`src/rtl/hdmi_pkg.sv`:
```
// Shared HDMI definitions: FSM states, pixel packing and standard raster timings.
package hdmi_pkg;

  typedef enum logic [1:0] {
    STATE_WAIT_SYNC = 2'd0,
    STATE_RUN       = 2'd1,
    STATE_UNDERRUN  = 2'd2
  } state_e;

  // 24-bit pixel word is {red, green, blue}; the receive path uses the same order.
  typedef struct packed {
    logic [7:0] r;
    logic [7:0] g;
    logic [7:0] b;
  } pixel_t;

  // 640x480 @ 60 Hz
  localparam int T640_H_ACTIVE  = 640;
  localparam int T640_H_FP      = 16;
  localparam int T640_H_SYNC    = 96;
  localparam int T640_H_BP      = 48;
  localparam int T640_V_ACTIVE  = 480;
  localparam int T640_V_FP      = 10;
  localparam int T640_V_SYNC    = 2;
  localparam int T640_V_BP      = 33;

  // 1024x768 @ 60 Hz
  localparam int T1024_H_ACTIVE = 1024;
  localparam int T1024_H_FP     = 24;
  localparam int T1024_H_SYNC   = 136;
  localparam int T1024_H_BP     = 160;
  localparam int T1024_V_ACTIVE = 768;
  localparam int T1024_V_FP     = 3;
  localparam int T1024_V_SYNC   = 6;
  localparam int T1024_V_BP     = 29;

endpackage

```
`src/rtl/hdmi_tx_pixel_gen_if.sv`:
```
// Frame-FIFO read port between the pixel generator and the FIFO.
interface hdmi_tx_pixel_gen_if;
  logic [23:0] fifo_data_out;     // {r,g,b}, valid one cycle after a read
  logic        fifo_empty;
  logic        fifo_read_enable;

  modport master (
    input  fifo_data_out,
    input  fifo_empty,
    output fifo_read_enable
  );

  modport slave (
    output fifo_data_out,
    output fifo_empty,
    input  fifo_read_enable
  );
endinterface

```
`src/rtl/hdmi_timing_gen.sv`:
```
// Raster counters with stage-0 de/hsync/vsync windows and a frame-origin strobe.
// Sync outputs are "in window" flags; polarity is applied by the user.
module hdmi_timing_gen #(
  parameter int H_ACTIVE = 1024,
  parameter int H_FP     = 24,
  parameter int H_SYNC   = 136,
  parameter int H_BP     = 160,
  parameter int V_ACTIVE = 768,
  parameter int V_FP     = 3,
  parameter int V_SYNC   = 6,
  parameter int V_BP     = 29,
  parameter int CNT_W    = 12
) (
  input  logic pclk,
  input  logic reset,
  output logic de0_o,
  output logic hs0_o,
  output logic vs0_o,
  output logic origin_o
);

  localparam int H_TOTAL = H_ACTIVE + H_FP + H_SYNC + H_BP;
  localparam int V_TOTAL = V_ACTIVE + V_FP + V_SYNC + V_BP;

  logic [CNT_W-1:0] h_cnt_q, h_cnt_d;
  logic [CNT_W-1:0] v_cnt_q, v_cnt_d;

  // h wraps at end of line and advances v; v wraps at end of frame
  always_comb begin
    h_cnt_d = h_cnt_q + 1'b1;
    v_cnt_d = v_cnt_q;
    if (h_cnt_q == CNT_W'(H_TOTAL - 1)) begin
      h_cnt_d = '0;
      v_cnt_d = (v_cnt_q == CNT_W'(V_TOTAL - 1)) ? '0 : v_cnt_q + 1'b1;
    end
  end

  // counter registers
  always_ff @(posedge pclk or posedge reset) begin
    if (reset) begin
      h_cnt_q <= '0;
      v_cnt_q <= '0;
    end else begin
      h_cnt_q <= h_cnt_d;
      v_cnt_q <= v_cnt_d;
    end
  end

  assign de0_o    = (h_cnt_q < CNT_W'(H_ACTIVE)) && (v_cnt_q < CNT_W'(V_ACTIVE));
  assign hs0_o    = (h_cnt_q >= CNT_W'(H_ACTIVE + H_FP)) &&
                    (h_cnt_q <  CNT_W'(H_ACTIVE + H_FP + H_SYNC));
  // depends on v only, so it changes when h wraps to 0
  assign vs0_o    = (v_cnt_q >= CNT_W'(V_ACTIVE + V_FP)) &&
                    (v_cnt_q <  CNT_W'(V_ACTIVE + V_FP + V_SYNC));
  assign origin_o = (h_cnt_q == '0) && (v_cnt_q == '0);

endmodule

```
`src/rtl/hdmi_tx_pixel_gen.sv`:
```
// HDMI transmit pixel generator: pulls RGB words from the frame FIFO and emits
// a timed raster (2-cycle pipeline) with underrun blanking and frame re-lock.
module hdmi_tx_pixel_gen
  import hdmi_pkg::*;
#(
  parameter int          H_ACTIVE       = T1024_H_ACTIVE,
  parameter int          H_FP           = T1024_H_FP,
  parameter int          H_SYNC         = T1024_H_SYNC,
  parameter int          H_BP           = T1024_H_BP,
  parameter int          V_ACTIVE       = T1024_V_ACTIVE,
  parameter int          V_FP           = T1024_V_FP,
  parameter int          V_SYNC         = T1024_V_SYNC,
  parameter int          V_BP           = T1024_V_BP,
  parameter bit          HS_POL         = 1'b0,
  parameter bit          VS_POL         = 1'b0,
  parameter logic [23:0] UNDERRUN_COLOR = 24'h000000,
  parameter int          CNT_W          = 12
) (
  input  logic                 pclk,
  input  logic                 reset,
  input  logic                 enable,
  hdmi_tx_pixel_gen_if.master  fifo,
  output logic                 hsync,
  output logic                 vsync,
  output logic                 de,
  output logic [7:0]           red,
  output logic [7:0]           green,
  output logic [7:0]           blue,
  output logic                 frame_start,
  output logic                 underrun,
  output logic [15:0]          underrun_count
);

  function automatic logic [15:0] sat_inc16(input logic [15:0] v);
    return (v == 16'hFFFF) ? v : v + 16'd1;
  endfunction

  logic de0, hs0, vs0, origin0;

  hdmi_timing_gen #(
    .H_ACTIVE(H_ACTIVE), .H_FP(H_FP), .H_SYNC(H_SYNC), .H_BP(H_BP),
    .V_ACTIVE(V_ACTIVE), .V_FP(V_FP), .V_SYNC(V_SYNC), .V_BP(V_BP),
    .CNT_W(CNT_W)
  ) u_timing (
    .pclk    (pclk),
    .reset   (reset),
    .de0_o   (de0),
    .hs0_o   (hs0),
    .vs0_o   (vs0),
    .origin_o(origin0)
  );

  // ---- stage 0: FSM and FIFO read control ----
  state_e state_q, state_d, state_cur;
  logic   rd_en, ur0, fs0;

  // state register
  always_ff @(posedge pclk or posedge reset) begin
    if (reset) state_q <= STATE_WAIT_SYNC;
    else       state_q <= state_d;
  end

  // Lock decision at the frame origin takes effect on the origin pixel itself,
  // so the first read of a locked frame happens on that cycle. Reset blocks
  // the lock so no read is issued while reset is held.
  always_comb begin
    state_cur = state_q;
    state_d   = state_q;
    rd_en     = 1'b0;
    ur0       = 1'b0;
    fs0       = 1'b0;
    if (origin0 && !reset) begin
      state_cur = (enable && !fifo.fifo_empty) ? STATE_RUN : STATE_WAIT_SYNC;
    end
    state_d = state_cur;
    if (de0 && (state_cur == STATE_RUN)) begin
      if (fifo.fifo_empty) begin
        state_d = STATE_UNDERRUN;
        ur0     = 1'b1;
      end else begin
        rd_en   = 1'b1;
      end
    end
    fs0 = origin0 && (state_cur == STATE_RUN);
  end

  assign fifo.fifo_read_enable = rd_en;

  // ---- stage 1: delayed timing, read-ok flag; FIFO data arrives here ----
  logic de_p1_q, hs_p1_q, vs_p1_q, rd_ok_p1_q, ur_p1_q, fs_p1_q;

  // align timing flags with the FIFO read latency
  always_ff @(posedge pclk or posedge reset) begin
    if (reset) begin
      de_p1_q    <= 1'b0;
      hs_p1_q    <= 1'b0;
      vs_p1_q    <= 1'b0;
      rd_ok_p1_q <= 1'b0;
      ur_p1_q    <= 1'b0;
      fs_p1_q    <= 1'b0;
    end else begin
      de_p1_q    <= de0;
      hs_p1_q    <= hs0;
      vs_p1_q    <= vs0;
      rd_ok_p1_q <= rd_en;
      ur_p1_q    <= ur0;
      fs_p1_q    <= fs0;
    end
  end

  // ---- stage 2: output registers ----
  pixel_t      px_q;
  logic        hsync_q, vsync_q, de_q, fs_q, ur_q;
  logic [15:0] ucnt_q;

  // drive pins: polarity, pixel select with underrun blanking, underrun count
  always_ff @(posedge pclk or posedge reset) begin
    if (reset) begin
      hsync_q <= ~HS_POL;
      vsync_q <= ~VS_POL;
      de_q    <= 1'b0;
      px_q    <= '0;
      fs_q    <= 1'b0;
      ur_q    <= 1'b0;
      ucnt_q  <= '0;
    end else begin
      hsync_q <= hs_p1_q ? HS_POL : ~HS_POL;
      vsync_q <= vs_p1_q ? VS_POL : ~VS_POL;
      de_q    <= de_p1_q;
      if (!de_p1_q)        px_q <= '0;
      else if (rd_ok_p1_q) px_q <= pixel_t'(fifo.fifo_data_out);
      else                 px_q <= pixel_t'(UNDERRUN_COLOR);
      fs_q    <= fs_p1_q;
      ur_q    <= ur_p1_q;
      if (ur_p1_q) ucnt_q <= sat_inc16(ucnt_q);
    end
  end

  assign hsync          = hsync_q;
  assign vsync          = vsync_q;
  assign de             = de_q;
  assign red            = px_q.r;
  assign green          = px_q.g;
  assign blue           = px_q.b;
  assign frame_start    = fs_q;
  assign underrun       = ur_q;
  assign underrun_count = ucnt_q;

endmodule

```
`src/flat_wrapper.sv`:
```
// flat-port wrapper written by rule: the top's interface ports become plain ports
module hdmi_tx_pixel_gen_flat import hdmi_pkg::*;
#(
  parameter int          H_ACTIVE       = T1024_H_ACTIVE,
  parameter int          H_FP           = T1024_H_FP,
  parameter int          H_SYNC         = T1024_H_SYNC,
  parameter int          H_BP           = T1024_H_BP,
  parameter int          V_ACTIVE       = T1024_V_ACTIVE,
  parameter int          V_FP           = T1024_V_FP,
  parameter int          V_SYNC         = T1024_V_SYNC,
  parameter int          V_BP           = T1024_V_BP,
  parameter bit          HS_POL         = 1'b0,
  parameter bit          VS_POL         = 1'b0,
  parameter logic [23:0] UNDERRUN_COLOR = 24'h000000,
  parameter int          CNT_W          = 12
)
  (pclk, reset, enable, hsync, vsync, de, red, green, blue, frame_start, underrun, underrun_count, fifo_fifo_data_out, fifo_fifo_empty, fifo_fifo_read_enable);
  hdmi_tx_pixel_gen_if fifo_i ();
  input  logic pclk;
  input  logic reset;
  input  logic enable;
  output logic hsync;
  output logic vsync;
  output logic de;
  output logic [7:0] red;
  output logic [7:0] green;
  output logic [7:0] blue;
  output logic frame_start;
  output logic underrun;
  output logic [15:0] underrun_count;
  input wire logic [$bits(fifo_i.fifo_data_out)-1:0] fifo_fifo_data_out;
  input wire logic [$bits(fifo_i.fifo_empty)-1:0] fifo_fifo_empty;
  output wire logic [$bits(fifo_i.fifo_read_enable)-1:0] fifo_fifo_read_enable;
  assign fifo_i.fifo_data_out = fifo_fifo_data_out;
  assign fifo_i.fifo_empty = fifo_fifo_empty;
  assign fifo_fifo_read_enable = fifo_i.fifo_read_enable;
  hdmi_tx_pixel_gen #(.H_ACTIVE(H_ACTIVE), .H_FP(H_FP), .H_SYNC(H_SYNC), .H_BP(H_BP), .V_ACTIVE(V_ACTIVE), .V_FP(V_FP), .V_SYNC(V_SYNC), .V_BP(V_BP), .HS_POL(HS_POL), .VS_POL(VS_POL), .UNDERRUN_COLOR(UNDERRUN_COLOR), .CNT_W(CNT_W)) u_core (.pclk(pclk), .reset(reset), .enable(enable), .fifo(fifo_i), .hsync(hsync), .vsync(vsync), .de(de), .red(red), .green(green), .blue(blue), .frame_start(frame_start), .underrun(underrun), .underrun_count(underrun_count));
endmodule
```
`config.mk`:
```
export PLATFORM = ihp-sg13g2
export DESIGN_NAME = hdmi_tx_pixel_gen_flat
export DESIGN_NICKNAME = d
export VERILOG_FILES = /design/src/rtl/hdmi_pkg.sv /design/src/rtl/hdmi_tx_pixel_gen_if.sv /design/src/rtl/hdmi_timing_gen.sv /design/src/rtl/hdmi_tx_pixel_gen.sv /design/src/flat_wrapper.sv
export SDC_FILE = /design/constraint.sdc
export NUM_CORES = 1
export LEC_CHECK = 0
export ABC_AREA = 1
export BUFFER_PORTS_ARGS = -buffer_cell sg13g2_buf_2
export CAP_MARGIN = 40
export CORE_UTILIZATION = 45
export DETAILED_ROUTE_END_ITERATION = 10
export GPL_TIMING_DRIVEN = 0
export PLACE_DENSITY = 0.71
export SYNTH_ARGS = -nofsm -noshare
export SYNTH_HDL_FRONTEND = slang
export SYNTH_HIERARCHICAL = 1
export SYNTH_SLANG_ARGS = --single-unit
```
`constraint.sdc`:
```
create_clock -name pclk -period 2.81 [get_ports pclk]
set_input_delay 0 -clock pclk [delete_from_list [all_inputs] [get_ports pclk]]
set_output_delay 0 -clock pclk [all_outputs]
set_load 0.02 [all_outputs]
```
* Yosys cells after proc, flatten, opt, wreduce, memory -nomap -nowiden
Index checks and enable logic that the tools add are counted.
Cells by class: multiplexer cells 14, equality and inequality tests 4, $lt $le $gt $ge 6, add/sub/neg operators 3, reductions and logical operators 13, bitwise gates (word level) 1
Operator list (number):
- $mux 24 | 2
- $add 12x1->12 const B | 2
- $logic_not 12->1 | 2
- $lt 12x10->1 const B | 2
- $lt 12x11->1 const B | 2
- $mux 12 | 2
- $add 16x1->16 const B | 1
- $eq 16x16->1 const B | 1
- $eq 12x10->1 const B | 1
- $eq 12x11->1 const B | 1
- $ge 12x10->1 const B | 1
- $ge 12x11->1 const B | 1
- $logic_and 1x1->1 | 8
- $mux 1 | 7
- $mux 2 | 3
- $eq 2x1->1 const B | 1
- $logic_not 1->1 | 2
- $reduce_and 2->1 | 1
- $not 1->1 | 1
Storage, ports and cells: flip-flop bits (word level) 77, output and inout port bits 46, word-level logic and storage cells 59, bits of input ports 28

* Depth between registers and ports, before layout
Gate-level depths: netlist (run 1).
depth in word-level cells 7, depth in mapped cells 12, mapped depth without buffers 12

* Hierarchy
The synthesis (run 1) kept the hierarchy.
Modules (own cells, without submodules):
- hdmi_tx_pixel_gen | instances 1, area an instance 3801.2 µm², sequential area each 2596.4 µm², cells each 186
- hdmi_timing_gen | instances 1, area an instance 2231.7 µm², sequential area each 1175.7 µm², cells each 148

* Worst setup path before layout (run 1)
Ideal clock, no wire load.
path kind flip-flop to flip-flop, start register u_core.ucnt_q[0], in the netlist u_core/underrun_count[0], end register u_core.ucnt_q[4], in the netlist u_core/underrun_count[4], path slack 1.046 ns, data required time 2.692 ns, clock period less this slack 1.764 ns, setup time 0.118 ns, data arrival time 1.645 ns, cell stages (with the launch flop) 12, path buffers 1, cells stage by stage dfrbpq_1 nand2_2 nor3_2 nand4_1 nor3_2 nand3_1 nor3_2 nand3_1 nand2_2 buf_8 nand2_2 nand2_1
On the way: word-level cells in the longest chain between the ends 3, elaborated cells between the ends (all ways) 4, those cells by class 1 x add/sub; 1 x eq/ne; 1 x bitwise; 1 x reduce/logical
RTL lines:
- from (decl) | line hdmi_tx_pixel_gen.sv:114 | logic [15:0] ucnt_q;
- from (signal assigned) | line hdmi_tx_pixel_gen.sv:135 | if (ur_p1_q) ucnt_q <= sat_inc16(ucnt_q);
- parallel branches: the longest is 3 deep, another holds $add 16x1->16
Several ways; the timed one is not identified. A chain may end at the register's enable or synchronous reset.

* Final worst setup path (run 1)
start register u_core.ucnt_q[0], in the netlist u_core/underrun_count[0], end register u_core.ucnt_q[2], in the netlist u_core/underrun_count[2]
Same word-level chain as after synthesis.

==> results of run 1 <==
[cell usage in the layout (no fill, tap or decap)]
master                synthesis  routed
sg13g2_nand2_2               13      13
sg13g2_buf_2                  2      75
sg13g2_nor3_1                 9       9
sg13g2_nor2_2                 1       1
sg13g2_nor4_1                 3       3
sg13g2_nand2b_1               4       4
sg13g2_nor2b_1               36      36
sg13g2_inv_1                 41      44
sg13g2_xnor2_1               12      12
sg13g2_nand2_1               35      35
sg13g2_buf_1                  3      22
sg13g2_nor2_1                26      26
sg13g2_buf_8                  1      17
sg13g2_nor2b_2                1       1
sg13g2_o21ai_1                9       9
sg13g2_nand3_1               30      30
sg13g2_xor2_1                 5       5
sg13g2_nor3_2                 4       4
sg13g2_and3_1                 1       1
sg13g2_nand3b_1               1       1
sg13g2_nand4_1                8       8
sg13g2_buf_4                  0       1
sg13g2_a21oi_1               11      11
sg13g2_a22oi_1                1       1
sg13g2_dlygate4sd3_1          0      27
sg13g2_dfrbpq_1              77      77
[path summary, 6_finish.rpt]
path / startpoint / endpoint / slack [ps] / depth (start not counted)
setup reg to reg: u_core/underrun_count[0]$_DFFE_PP0P_ / u_core/underrun_count[2]$_DFFE_PP0P_ / 440 / 12
min in group asynchronous: reset / u_core/u_timing/v_cnt_q[7]$_DFFE_PP0P_ / 410 / 4
max in group asynchronous: reset / u_core/underrun_count[9]$_DFFE_PP0P_ / 2050 / 5
hold reg to reg: u_core/vs_p1_q$_DFF_PP0_ / u_core/vsync$_DFF_PP1_ / 190 / 0
setup / recovery: u_core/underrun_count[0]$_DFFE_PP0P_ / u_core/underrun_count[2]$_DFFE_PP0P_ / 440 / 12
hold / removal: fifo_fifo_empty / u_core/rd_ok_p1_q$_DFF_PP0_ / 180 / 3
[registers in the layout, summed over array words and instances (netlist names)]
register                 flops
u_core/blue                  8
u_core/green                 8
u_core/de_p1_q               1
u_core/state_q               2
u_core/vs_p1_q               1
u_core/underrun              1
u_core/red                   8
u_core/u_timing/v_cnt_q     12
u_core/underrun_count       16
u_core/hsync                 1
u_core/hs_p1_q               1
u_core/fs_p1_q               1
u_core/vsync                 1
u_core/frame_start           1
u_core/rd_ok_p1_q            1
u_core/de                    1
u_core/ur_p1_q               1
u_core/u_timing/h_cnt_q     12
[stage by stage]
| step | setup slack [ps] | util [%] |
|---|---|---|
| 2_1_floorplan | 1050 | - |
| 3_3_place_gp | 804 | 51.2 |
| 3_5_place_dp | 445 | 52.3 |
| 4_1_cts | 438 | 58.8 |
| 5_1_grt | 198 | 58.8 |
| 6_report | 436 | 58.8 |
[final cells by class]
type | instances | area [um^2] | area share (%)
Clock inverter | 3 | 16.3 | 0.213
Timing Repair Buffer | 119 | 1240 | 16.2
Multi-Input combinational cell | 210 | 1970 | 25.7
Inverter | 41 | 223 | 2.91
Buffer | 6 | 63.5 | 0.827
Clock buffer | 17 | 392 | 5.10
Sequential cell | 77 | 3770 | 49.1
[report_power, final]
part	internal, mW	switching (mW)	total, mW
registers	1.53	0.0231	1.55
logic	0.0773	0.0793	0.157
clock network	0.432	0.275	0.707
[cell families (layout without fill, tap and decap cells)]
logic type	count (synthesis)	count (layout)	share of synthesized area, %
simple gates	172	172	25.4
flops	77	77	62.5
buf+inv	47	186	4.75
compound gates	21	21	3.19
xor+xnor	17	17	4.09
[per-layer routing]
layer	share of wire, %	global-route usage (%)	vias up
Metal2	56	18.6	1194
Metal3	42	10.1	37
Metal5	0	0	-
Metal4	1.8	0	0
Metal1	-	-	1414
[worst max-delay path, stage by stage, from the launching register on]
cell and delay (ps):
sg13g2_dfrbpq_1 250, sg13g2_nand2_2 110, sg13g2_nor3_2 170, sg13g2_nand4_1 270, sg13g2_nor3_2 190, sg13g2_nand3_1 220
sg13g2_nor3_2 200, sg13g2_nand3_1 250, sg13g2_nand2_2 130, sg13g2_buf_8 110, sg13g2_buf_1 230, sg13g2_nand2_2 90
sg13g2_nand2_1 40
[synthesized netlist by cell type (8+ instances only)]
| library cell | count | share of area, % |
|---|---|---|
| sg13g2_xnor2_1 | 12 | 2.9 |
| sg13g2_nor3_1 | 9 | 1.4 |
| sg13g2_nand4_1 | 8 | 1.4 |
| sg13g2_nand2_1 | 35 | 4.2 |
| sg13g2_nand2_2 | 13 | 2.3 |
| sg13g2_a21oi_1 | 11 | 1.7 |
| sg13g2_nand3_1 | 30 | 4.5 |
| sg13g2_nor2b_1 | 36 | 5.4 |
| sg13g2_o21ai_1 | 9 | 1.4 |
| sg13g2_inv_1 | 41 | 3.7 |
| sg13g2_dfrbpq_1 | 77 | 63 |
| sg13g2_nor2_1 | 26 | 3.1 |
==> run_summary.xml, run 1 <==
<?xml version="1.0" encoding="UTF-8"?>
<metrics>
  <group name="worst_setup_path">
    <metric name="crit_fanout" unit="">8</metric>
    <metric name="setup.worst_path.class" unit="">reg2reg</metric>
    <metric name="worstSetupStartpointType" unit="">flop</metric>
    <metric name="worst_ep_arrival_time" unit="ps">2590</metric>
    <metric name="crit_end_category" unit="">flop</metric>
    <metric name="cp_data_required_time" unit="ps">3020</metric>
  </group>
  <group name="global_route">
    <metric name="global_route.usage.total" unit="%">6.92</metric>
    <metric name="via_count_of_the_first_global_routing_pass" unit="">2679</metric>
    <metric name="grt_antenna_before_repair" unit="">0</metric>
    <metric name="grt_pass1_wl" unit="um">17400</metric>
    <metric name="grt_remaining_overflow" unit="">0</metric>
    <metric name="grt_start_max_net_pins" unit="">17</metric>
  </group>
  <group name="timing">
    <metric name="slew_headroom" unit="%">89.9</metric>
    <metric name="slew_viol_final" unit="">0</metric>
    <metric name="worst_pin_slew" unit="ps">254</metric>
    <metric name="period_needed" unit="ps">2370</metric>
    <metric name="fin_crit_sh" unit="%">84.5</metric>
    <metric name="max_freq" unit="GHz">0.421</metric>
    <metric name="rsz0062_at_grt" unit="">no</metric>
    <metric name="setup_total_negative_slack" unit="ps">0</metric>
    <metric name="fanout_violations" unit="">1</metric>
    <metric name="fin_worst_skew" unit="ps">4.00</metric>
    <metric name="report.final.hold_viol_count" unit="">0</metric>
    <metric name="report.final.setup_viol" unit="">0</metric>
    <metric name="timing.hold.ws" unit="ps">184</metric>
  </group>
  <group name="die">
    <metric name="floorplan.initialDensity" unit="%">46.2</metric>
    <metric name="width_of_the_chip" unit="um">151</metric>
    <metric name="placement_rows" unit="">30</metric>
    <metric name="vertical_extent_of_the_die" unit="um">151</metric>
    <metric name="coreArea" unit="um^2">13100</metric>
    <metric name="fp.dieArea" unit="um^2">22700</metric>
    <metric name="top_level_ports" unit="">74</metric>
    <metric name="nWellTaps" unit="">0</metric>
  </group>
  <group name="detailed_routing">
    <metric name="ant_nets" unit="">0</metric>
    <metric name="drt_pre_antenna_iters" unit="">4</metric>
    <metric name="wl_metal2" unit="um">6290</metric>
    <metric name="wl_per_cell" unit="um">23.5</metric>
    <metric name="route.detailed.vias_per_inst" unit="">5.59</metric>
    <metric name="drtIter0Drc" unit="">138</metric>
    <metric name="wirelength" unit="um">11100</metric>
    <metric name="routed-via-count" unit="">2645</metric>
    <metric name="wl_metal4" unit="um">195</metric>
    <metric name="remaining_drc_errors" unit="">0</metric>
    <metric name="metal3_wirelength" unit="um">4650</metric>
  </group>
  <group name="final_layout">
    <metric name="area_delta_synth_final" unit="%">27.3</metric>
    <metric name="final_area" unit="um^2">7680</metric>
    <metric name="num-nets-final" unit="">500</metric>
    <metric name="n_antenna_cell" unit="">0</metric>
    <metric name="instances_no_fill" unit="">473</metric>
    <metric name="fillCellCount" unit="">677</metric>
    <metric name="share_of_post_route_cells_with_drive_strength_above_1" unit="%">23.7</metric>
  </group>
  <group name="place">
    <metric name="hpwlAfterDp" unit="um">8000</metric>
    <metric name="gp_routability_congestion" unit="">0.450</metric>
    <metric name="place.detailed.instances" unit="">426</metric>
    <metric name="placedInstanceArea" unit="um^2">6830</metric>
    <metric name="port_buffers" unit="">73</metric>
  </group>
  <group name="hold_path">
    <metric name="worstHoldPathType" unit="">in2reg</metric>
  </group>
  <group name="synthesis">
    <metric name="ys_warn_count" unit="">5</metric>
    <metric name="postSynthNetCount" unit="">362</metric>
    <metric name="yosysSeqAreaShare" unit="%">62.5</metric>
    <metric name="number_of_distinct_library_cells_after_synthesis" unit="">24</metric>
    <metric name="top_ff_cell_synth" unit="">sg13g2_dfrbpq_1</metric>
    <metric name="post_synth_design_cell_area" unit="um^2">6030</metric>
    <metric name="post_synthesis_area_per_instance" unit="um^2">18.1</metric>
    <metric name="synth_instances" unit="">334</metric>
    <metric name="postSynthRegisterBits" unit="">77</metric>
  </group>
  <group name="cts">
    <metric name="cts-htree-levels" unit="">4</metric>
    <metric name="clk_pin_slew" unit="ps">30</metric>
    <metric name="postCtsResizedCells" unit="">0</metric>
    <metric name="post_cts_setup_inserts" unit="">0</metric>
    <metric name="cts_hold_buffers" unit="">27</metric>
    <metric name="clk_path_buf_depth" unit="">2</metric>
    <metric name="cts_sinks" unit="">77</metric>
    <metric name="insertion_delay" unit="ps">330</metric>
    <metric name="clock-root-buffer" unit="">sg13g2_buf_4</metric>
    <metric name="tritoncts" unit="">built</metric>
    <metric name="cts-buffers-inserted" unit="">17</metric>
  </group>
  <group name="power_and_ir_drop">
    <metric name="total_leakage_power" unit="nW">387</metric>
    <metric name="cellPowerDensity" unit="nW/um^2">314</metric>
    <metric name="total_power" unit="mW">2.41</metric>
    <metric name="irDropWorstVdd" unit="V">0.00631</metric>
  </group>
  <group name="outcome">
    <metric name="status" unit="">finished with violations</metric>
    <metric name="failed_checks" unit="">fanout limit</metric>
  </group>
  <group name="flow_run">
    <metric name="max_cap_viol_count" unit="">0</metric>
  </group>
</metrics>
Note: power is estimated with default switching activity, not from simulation.
==> inputs of run 2 (changes only) <==
--- a/config.mk
+++ b/config.mk
@@ -11,7 +11,7 @@
 export CORE_UTILIZATION = 45
 export DETAILED_ROUTE_END_ITERATION = 10
 export GPL_TIMING_DRIVEN = 0
-export PLACE_DENSITY = 0.71
+export PLACE_DENSITY = 0.74
 export SYNTH_ARGS = -nofsm -noshare
 export SYNTH_HDL_FRONTEND = slang
 export SYNTH_HIERARCHICAL = 1
==> constraint.sdc (replaced) <==
create_clock -name pclk -period 2.15 [get_ports pclk]
set_input_delay 0 -clock pclk [delete_from_list [all_inputs] [get_ports pclk]]
set_output_delay 0 -clock pclk [all_outputs]
set_load 0.02 [all_outputs]
==> run 2 against run 1 <==
Against the previous run:
- the run still ends with fanout limit unresolved
- final area rose by 1.8%
- die area did not move
- cell count rose by 3.8%
- clock skew barely moved
- sequential share of layout area fell by 0.83 points
- clock-buffer cell count did not move
- setup slack got worse by 310 ps
- wire length barely moved
- core utilization rose by 1.0 points
- register-to-register slack got worse by 310 ps
- non-clock buffer count rose by 18
==> run_summary.xml, run 2 (synthesized netlist as in run 1, its figures left out) <==
<?xml version="1.0" encoding="UTF-8"?>
<metrics>
  <group name="final_layout">
    <metric name="utilization" unit="%">59.8</metric>
    <metric name="n_antenna_cell" unit="">0</metric>
    <metric name="area_delta_synth_final" unit="%">29.6</metric>
    <metric name="share_of_post_route_cells_with_drive_strength_above_1" unit="%">23.4</metric>
    <metric name="final_area" unit="um^2">7820</metric>
    <metric name="mostFrequentLayoutCells" unit="">77 x sg13g2_buf_2, 76 x sg13g2_dfrbpq_1, 44 x sg13g2_inv_1, 38 x sg13g2_buf_1, 36 x sg13g2_nor2b_1</metric>
    <metric name="num-nets-final" unit="">518</metric>
    <metric name="final_common_cell" unit="">sg13g2_buf_2</metric>
    <metric name="largest_register_ffs" unit="">16</metric>
  </group>
  <group name="global_route">
    <metric name="global_route.usage.total" unit="%">6.80</metric>
    <metric name="grt_start_max_net_pins" unit="">17</metric>
    <metric name="via_count_of_the_first_global_routing_pass" unit="">2687</metric>
    <metric name="grt_pass1_wl" unit="um">17200</metric>
    <metric name="grt_remaining_overflow" unit="">0</metric>
    <metric name="grt_antenna_before_repair" unit="">0</metric>
  </group>
  <group name="cts">
    <metric name="cts-buffers-inserted" unit="">17</metric>
    <metric name="clock-root-buffer" unit="">sg13g2_buf_4</metric>
    <metric name="tritoncts" unit="">built</metric>
    <metric name="clk_path_buf_depth" unit="">2</metric>
    <metric name="cts-htree-levels" unit="">4</metric>
    <metric name="clk_pin_slew" unit="ps">30</metric>
    <metric name="cts_sinks" unit="">77</metric>
    <metric name="insertion_delay" unit="ps">330</metric>
  </group>
  <group name="detailed_routing">
    <metric name="drtIter0Drc" unit="">135</metric>
    <metric name="remaining_drc_errors" unit="">0</metric>
    <metric name="wl_metal4" unit="um">202</metric>
    <metric name="wirelength" unit="um">11100</metric>
    <metric name="route.detailed.vias_per_inst" unit="">5.48</metric>
    <metric name="wl_metal2" unit="um">6490</metric>
    <metric name="drt_pre_antenna_iters" unit="">6</metric>
    <metric name="ant_nets" unit="">0</metric>
    <metric name="metal3_wirelength" unit="um">4430</metric>
    <metric name="wl_per_cell" unit="um">22.7</metric>
    <metric name="routed-via-count" unit="">2689</metric>
  </group>
  <group name="timing">
    <metric name="period_needed" unit="ps">2030</metric>
    <metric name="slew_viol_final" unit="">0</metric>
    <metric name="timing.hold.ws" unit="ps">193</metric>
    <metric name="fin_crit_sh" unit="%">94.3</metric>
    <metric name="setup_total_negative_slack" unit="ps">0</metric>
    <metric name="worst_pin_slew" unit="ps">251</metric>
    <metric name="fin_worst_skew" unit="ps">4.49</metric>
    <metric name="report.final.hold_viol_count" unit="">0</metric>
    <metric name="slew_headroom" unit="%">90.0</metric>
    <metric name="report.final.setup_viol" unit="">0</metric>
    <metric name="fanout_violations" unit="">1</metric>
    <metric name="max_freq" unit="GHz">0.493</metric>
  </group>
  <group name="place">
    <metric name="placedInstanceArea" unit="um^2">6830</metric>
    <metric name="gp_routability_congestion" unit="">0.452</metric>
    <metric name="hpwlAfterDp" unit="um">7910</metric>
    <metric name="port_buffers" unit="">73</metric>
  </group>
  <group name="worst_setup_path">
    <metric name="crit_fanout" unit="">5</metric>
    <metric name="worstSetupStartpointType" unit="">flop</metric>
    <metric name="crit_end_category" unit="">flop</metric>
    <metric name="worst_ep_arrival_time" unit="ps">2240</metric>
    <metric name="setup.worst_path.class" unit="">reg2reg</metric>
    <metric name="cp_data_required_time" unit="ps">2360</metric>
  </group>
  <group name="power_and_ir_drop">
    <metric name="irDropWorstVdd" unit="V">0.00614</metric>
    <metric name="total_power" unit="mW">3.14</metric>
    <metric name="cellPowerDensity" unit="nW/um^2">402</metric>
    <metric name="total_leakage_power" unit="nW">384</metric>
  </group>
  <group name="die">
    <metric name="nWellTaps" unit="">0</metric>
    <metric name="top_level_ports" unit="">74</metric>
    <metric name="fp.dieArea" unit="um^2">22700</metric>
    <metric name="coreArea" unit="um^2">13100</metric>
    <metric name="placement_rows" unit="">30</metric>
    <metric name="floorplan.initialDensity" unit="%">46.2</metric>
    <metric name="width_of_the_chip" unit="um">151</metric>
    <metric name="vertical_extent_of_the_die" unit="um">151</metric>
  </group>
  <group name="outcome">
    <metric name="status" unit="">finished with violations</metric>
    <metric name="failed_checks" unit="">fanout limit</metric>
  </group>
  <group name="hold_path">
    <metric name="worstHoldPathType" unit="">reg2reg</metric>
  </group>
  <group name="flow_run">
    <metric name="max_cap_viol_count" unit="">0</metric>
  </group>
</metrics>
-- run 2: timing repair --
action                                 CTS  global route
hold buffers                            27             0
setup endpoints to repair                8             8
pin swaps                                2             6
setup buffers                            2            16
endpoints found under the hold margin   29             0
gates resized for setup                  0             3
-- run 2: area by class of cell --
type	count	area (um^2)
clock buffers	17	392
repair buffers	137	1380
fillers	656	5250
multi-input cells	210	1970
plain buffers	6	63.5
clock inverters	3	16.3
flip-flops and latches	77	3770
inverters	41	223
-- run 2: final timing paths --
kind | from | end | slack (ps) | cells after the start
max in group asynchronous | reset | u_core/vs_p1_q$_DFF_PP0_ | 1220 | 6
worst max register to register | u_core/underrun_count[1]$_DFFE_PP0P_ | u_core/underrun_count[10]$_DFFE_PP0P_ | 120 | 19
worst min-delay path | u_core/hs_p1_q$_DFF_PP0_ | u_core/hsync$_DFF_PP1_ | 190 | 0
min in group asynchronous | reset | u_core/u_timing/v_cnt_q[7]$_DFFE_PP0P_ | 400 | 4
worst max-delay path | u_core/underrun_count[1]$_DFFE_PP0P_ | u_core/underrun_count[10]$_DFFE_PP0P_ | 120 | 19
worst min register to register | u_core/hs_p1_q$_DFF_PP0_ | u_core/hsync$_DFF_PP1_ | 190 | 0
-- run 2: worst max-delay path: stages (launching register included) --
cell             delay [ps]
sg13g2_dfrbpq_1         230
sg13g2_nand2_2          100
sg13g2_nor3_2           170
sg13g2_nand4_1          190
sg13g2_nor3_2           170
sg13g2_buf_1            110
sg13g2_buf_1             70
sg13g2_buf_1             60
sg13g2_buf_1             60
sg13g2_buf_1             60
sg13g2_buf_1             60
sg13g2_buf_1             60
sg13g2_buf_1             60
sg13g2_buf_1             60
sg13g2_buf_1             70
sg13g2_buf_1             80
sg13g2_a21oi_1           60
sg13g2_nor2b_1           70
sg13g2_nand3_1          100
sg13g2_nand2_1           50
-- run 2: power by group --
| group | internal [mW] | switching, mW |
|---|---|---|
| clock | 0.564 | 0.345 |
| combinational | 0.101 | 0.105 |
| sequential | 2.00 | 0.0308 |
| total | 2.66 | 0.480 |
-- run 2: routing by layer --
| layer | GRT usage [%] | vias to the layer above | part of all wire [%] |
|---|---|---|---|
| Metal1 | - | 1455 | - |
| Metal2 | 18.0 | 1186 | 58 |
| Metal3 | 9.91 | 46 | 40 |
| Metal4 | 0.204 | 2 | 1.8 |
| Metal5 | 0 | - | 0.16 |
-- run 2: through the flow --
step / cells / setup slack [ps]
final: 491 / 122
after global routing: 491 / -54.2
after CTS: 475 / 5.03
after detailed placement: 426 / -143
after global placement: 407 / 175
after floorplan: 334 / 386
==> inputs of run 3 (changes only) <==
--- a/config.mk
+++ b/config.mk
@@ -8,6 +8,7 @@
 export ABC_AREA = 1
 export BUFFER_PORTS_ARGS = -buffer_cell sg13g2_buf_2
 export CAP_MARGIN = 40
+export CORE_MARGIN = 24
 export CORE_UTILIZATION = 45
 export DETAILED_ROUTE_END_ITERATION = 10
 export GPL_TIMING_DRIVEN = 0
==> run 3 against run 2 <==
Against the previous run:
- the run still ends with fanout limit unresolved
- setup slack better by 23 ps
- worst hold slack got worse by 22 ps
- cell count down 1.6%
- final area decreased by 0.77%
- critical path depth down 6
- register-to-register slack improved by 20 ps
- sequential cell count did not move
- combinational power is essentially flat
- clock skew shrank 0.87 ps
- clock-buffer cell count is the same
==> run_summary.xml, run 3 (synthesized netlist as in run 1, its figures left out) <==
<?xml version="1.0" encoding="UTF-8"?>
<metrics>
  <group name="cts">
    <metric name="cts-htree-levels" unit="">4</metric>
    <metric name="clock-root-buffer" unit="">sg13g2_buf_4</metric>
    <metric name="tritoncts" unit="">built</metric>
    <metric name="clk_pin_slew" unit="ps">30</metric>
    <metric name="cts_sinks" unit="">77</metric>
    <metric name="clk_path_buf_depth" unit="">2</metric>
    <metric name="insertion_delay" unit="ps">330</metric>
    <metric name="cts-buffers-inserted" unit="">17</metric>
  </group>
  <group name="final_layout">
    <metric name="multi_input_combinational_cell_area" unit="um^2">1970</metric>
    <metric name="area_delta_synth_final" unit="%">28.6</metric>
    <metric name="utilization" unit="%">61.2</metric>
    <metric name="fillCellCount" unit="">615</metric>
    <metric name="num-nets-final" unit="">510</metric>
    <metric name="regArea" unit="um^2">3770</metric>
    <metric name="mostFrequentLayoutCells" unit="">77 x sg13g2_buf_2, 77 x sg13g2_dfrbpq_1, 44 x sg13g2_inv_1, 36 x sg13g2_nor2b_1, 35 x sg13g2_nand2_1</metric>
    <metric name="share_of_post_route_cells_with_drive_strength_above_1" unit="%">23.6</metric>
    <metric name="largest_register_ffs" unit="">16</metric>
    <metric name="n_antenna_cell" unit="">0</metric>
  </group>
  <group name="timing">
    <metric name="fin_worst_skew" unit="ps">3.61</metric>
    <metric name="report.final.hold_viol_count" unit="">0</metric>
    <metric name="slew_viol_final" unit="">0</metric>
    <metric name="worst_pin_slew" unit="ps">246</metric>
    <metric name="period_needed" unit="ps">2000</metric>
    <metric name="worst_setup_margin" unit="ps">145</metric>
    <metric name="report.final.setup_viol" unit="">0</metric>
    <metric name="fanout_violations" unit="">1</metric>
    <metric name="timing.hold.ws" unit="ps">171</metric>
    <metric name="fin_crit_sh" unit="%">93.2</metric>
    <metric name="slew_headroom" unit="%">90.2</metric>
    <metric name="max_freq" unit="GHz">0.499</metric>
  </group>
  <group name="global_route">
    <metric name="via_count_of_the_first_global_routing_pass" unit="">2740</metric>
    <metric name="global_route.usage.total" unit="%">6.03</metric>
    <metric name="grt_pass1_wl" unit="um">18100</metric>
    <metric name="grt_remaining_overflow" unit="">0</metric>
    <metric name="grt_antenna_before_repair" unit="">0</metric>
    <metric name="grt_start_max_net_pins" unit="">17</metric>
  </group>
  <group name="outcome">
    <metric name="failed_checks" unit="">fanout limit</metric>
    <metric name="status" unit="">finished with violations</metric>
  </group>
  <group name="detailed_routing">
    <metric name="routed-via-count" unit="">2710</metric>
    <metric name="drtIter0Drc" unit="">131</metric>
    <metric name="remaining_drc_errors" unit="">0</metric>
    <metric name="wirelength" unit="um">11600</metric>
    <metric name="ant_nets" unit="">0</metric>
    <metric name="drt_pre_antenna_iters" unit="">4</metric>
    <metric name="route.detailed.vias_per_inst" unit="">5.61</metric>
    <metric name="wl_per_cell" unit="um">24.1</metric>
  </group>
  <group name="worst_setup_path">
    <metric name="worstSetupStartpointType" unit="">flop</metric>
    <metric name="worst_ep_arrival_time" unit="ps">2220</metric>
    <metric name="crit_fanout" unit="">8</metric>
    <metric name="cp_data_required_time" unit="ps">2370</metric>
    <metric name="cpLargestDelayFamily" unit="">simple AND/OR/NAND/NOR gates</metric>
    <metric name="setup.worst_path.class" unit="">reg2reg</metric>
    <metric name="critical_path.max_stage_delay" unit="ps">240</metric>
    <metric name="crit_end_category" unit="">flop</metric>
    <metric name="crit_chain" unit="">nand2_2 &gt; nor3_2 &gt; nand4_1 &gt; nor3_2 &gt; nand3_1 &gt; buf_2 &gt; nor3_2 &gt; nand3_1 &gt; buf_1 &gt; buf_2 &gt; buf_1 &gt; nand3_1 &gt; nand2_1</metric>
    <metric name="critPathBufInv" unit="">4</metric>
    <metric name="cpMaxStageDelayCell" unit="">sg13g2_dfrbpq_1</metric>
  </group>
  <group name="die">
    <metric name="width_of_the_chip" unit="um">164</metric>
    <metric name="fp.dieArea" unit="um^2">26800</metric>
    <metric name="nWellTaps" unit="">0</metric>
    <metric name="vertical_extent_of_the_die" unit="um">164</metric>
    <metric name="placement_rows" unit="">29</metric>
    <metric name="floorplan.initialDensity" unit="%">47.6</metric>
    <metric name="coreArea" unit="um^2">12700</metric>
    <metric name="top_level_ports" unit="">74</metric>
  </group>
  <group name="power_and_ir_drop">
    <metric name="total_leakage_power" unit="nW">363</metric>
    <metric name="cellPowerDensity" unit="nW/um^2">406</metric>
    <metric name="irDropWorstVdd" unit="V">0.00608</metric>
    <metric name="total_power" unit="mW">3.15</metric>
  </group>
  <group name="place">
    <metric name="place_worst_setup_slack" unit="ps">-132</metric>
    <metric name="hpwlAfterDp" unit="um">8450</metric>
    <metric name="gp_routability_congestion" unit="">0.552</metric>
    <metric name="port_buffers" unit="">73</metric>
  </group>
  <group name="flow_run">
    <metric name="max_cap_viol_count" unit="">0</metric>
  </group>
  <group name="hold_path">
    <metric name="worstHoldPathType" unit="">in2reg</metric>
  </group>
</metrics>
==> run 3: cell count changes in the layout (fill, tap and decap cells not counted), sizes merged <==
cell	delta
buf	-8
==> run 3: final cells by class <==
class,instances,share of cell area [%]
repair buffers,129,17.0
clock inverters,3,0.210
clock buffers,17,5.05
inverters,41,2.88
flip-flops and latches,77,48.6
plain buffers,6,0.819
multi-input cells,210,25.4
==> run 3: path summary, 6_finish.rpt <==
path,endpoint,slack [ps],cells after the start,start
max reg2reg,u_core/underrun_count[11]$_DFFE_PP0P_,150,13,u_core/underrun_count[0]$_DFFE_PP0P_
min,u_core/rd_ok_p1_q$_DFF_PP0_,170,3,fifo_fifo_empty
min in group asynchronous,u_core/u_timing/v_cnt_q[9]$_DFFE_PP0P_,450,4,reset
min reg2reg,u_core/hsync$_DFF_PP1_,190,0,u_core/hs_p1_q$_DFF_PP0_
max,u_core/underrun_count[11]$_DFFE_PP0P_,150,13,u_core/underrun_count[0]$_DFFE_PP0P_
max in group asynchronous,u_core/underrun_count[9]$_DFFE_PP0P_,1290,5,reset
==> run 3: power by group <==
group	internal (mW)	switching [mW]	total (mW)
combinational	0.101	0.103	0.204
clock	0.564	0.362	0.927
sequential	1.99	0.0279	2.02
==> run 3: stage by stage <==
stage	cell area, um^2	instances	TNS, ps
after floorplan	6030	334	0
after global placement	6700	407	0
after detailed placement	6830	425	-930
after CTS	7680	473	0
after global routing	7760	483	-111
final	7760	483	0
==> run 3: layer usage <==
metal	track usage (%)	vias to the layer above	wire, um
Metal1	-	1433	-
Metal2	16.1	1226	6510
Metal3	8.83	51	4930
Metal4	0	0	187
Metal5	0	-	0
==> run 3: repair_timing <==
item | CTS | global route
hold endpoints to repair | 29 | 0
pin swaps | 3 | 4
setup endpoints to repair | 8 | 10
hold buffers | 27 | 0
setup buffers | 1 | 10
resized for setup | 1 | 0
==> run 3: tightest hold or removal path, delay by kind of cell <==
family                 cells  cell delay, ps
buffers and inverters      2             430
AND/OR/NAND/NOR            1              40
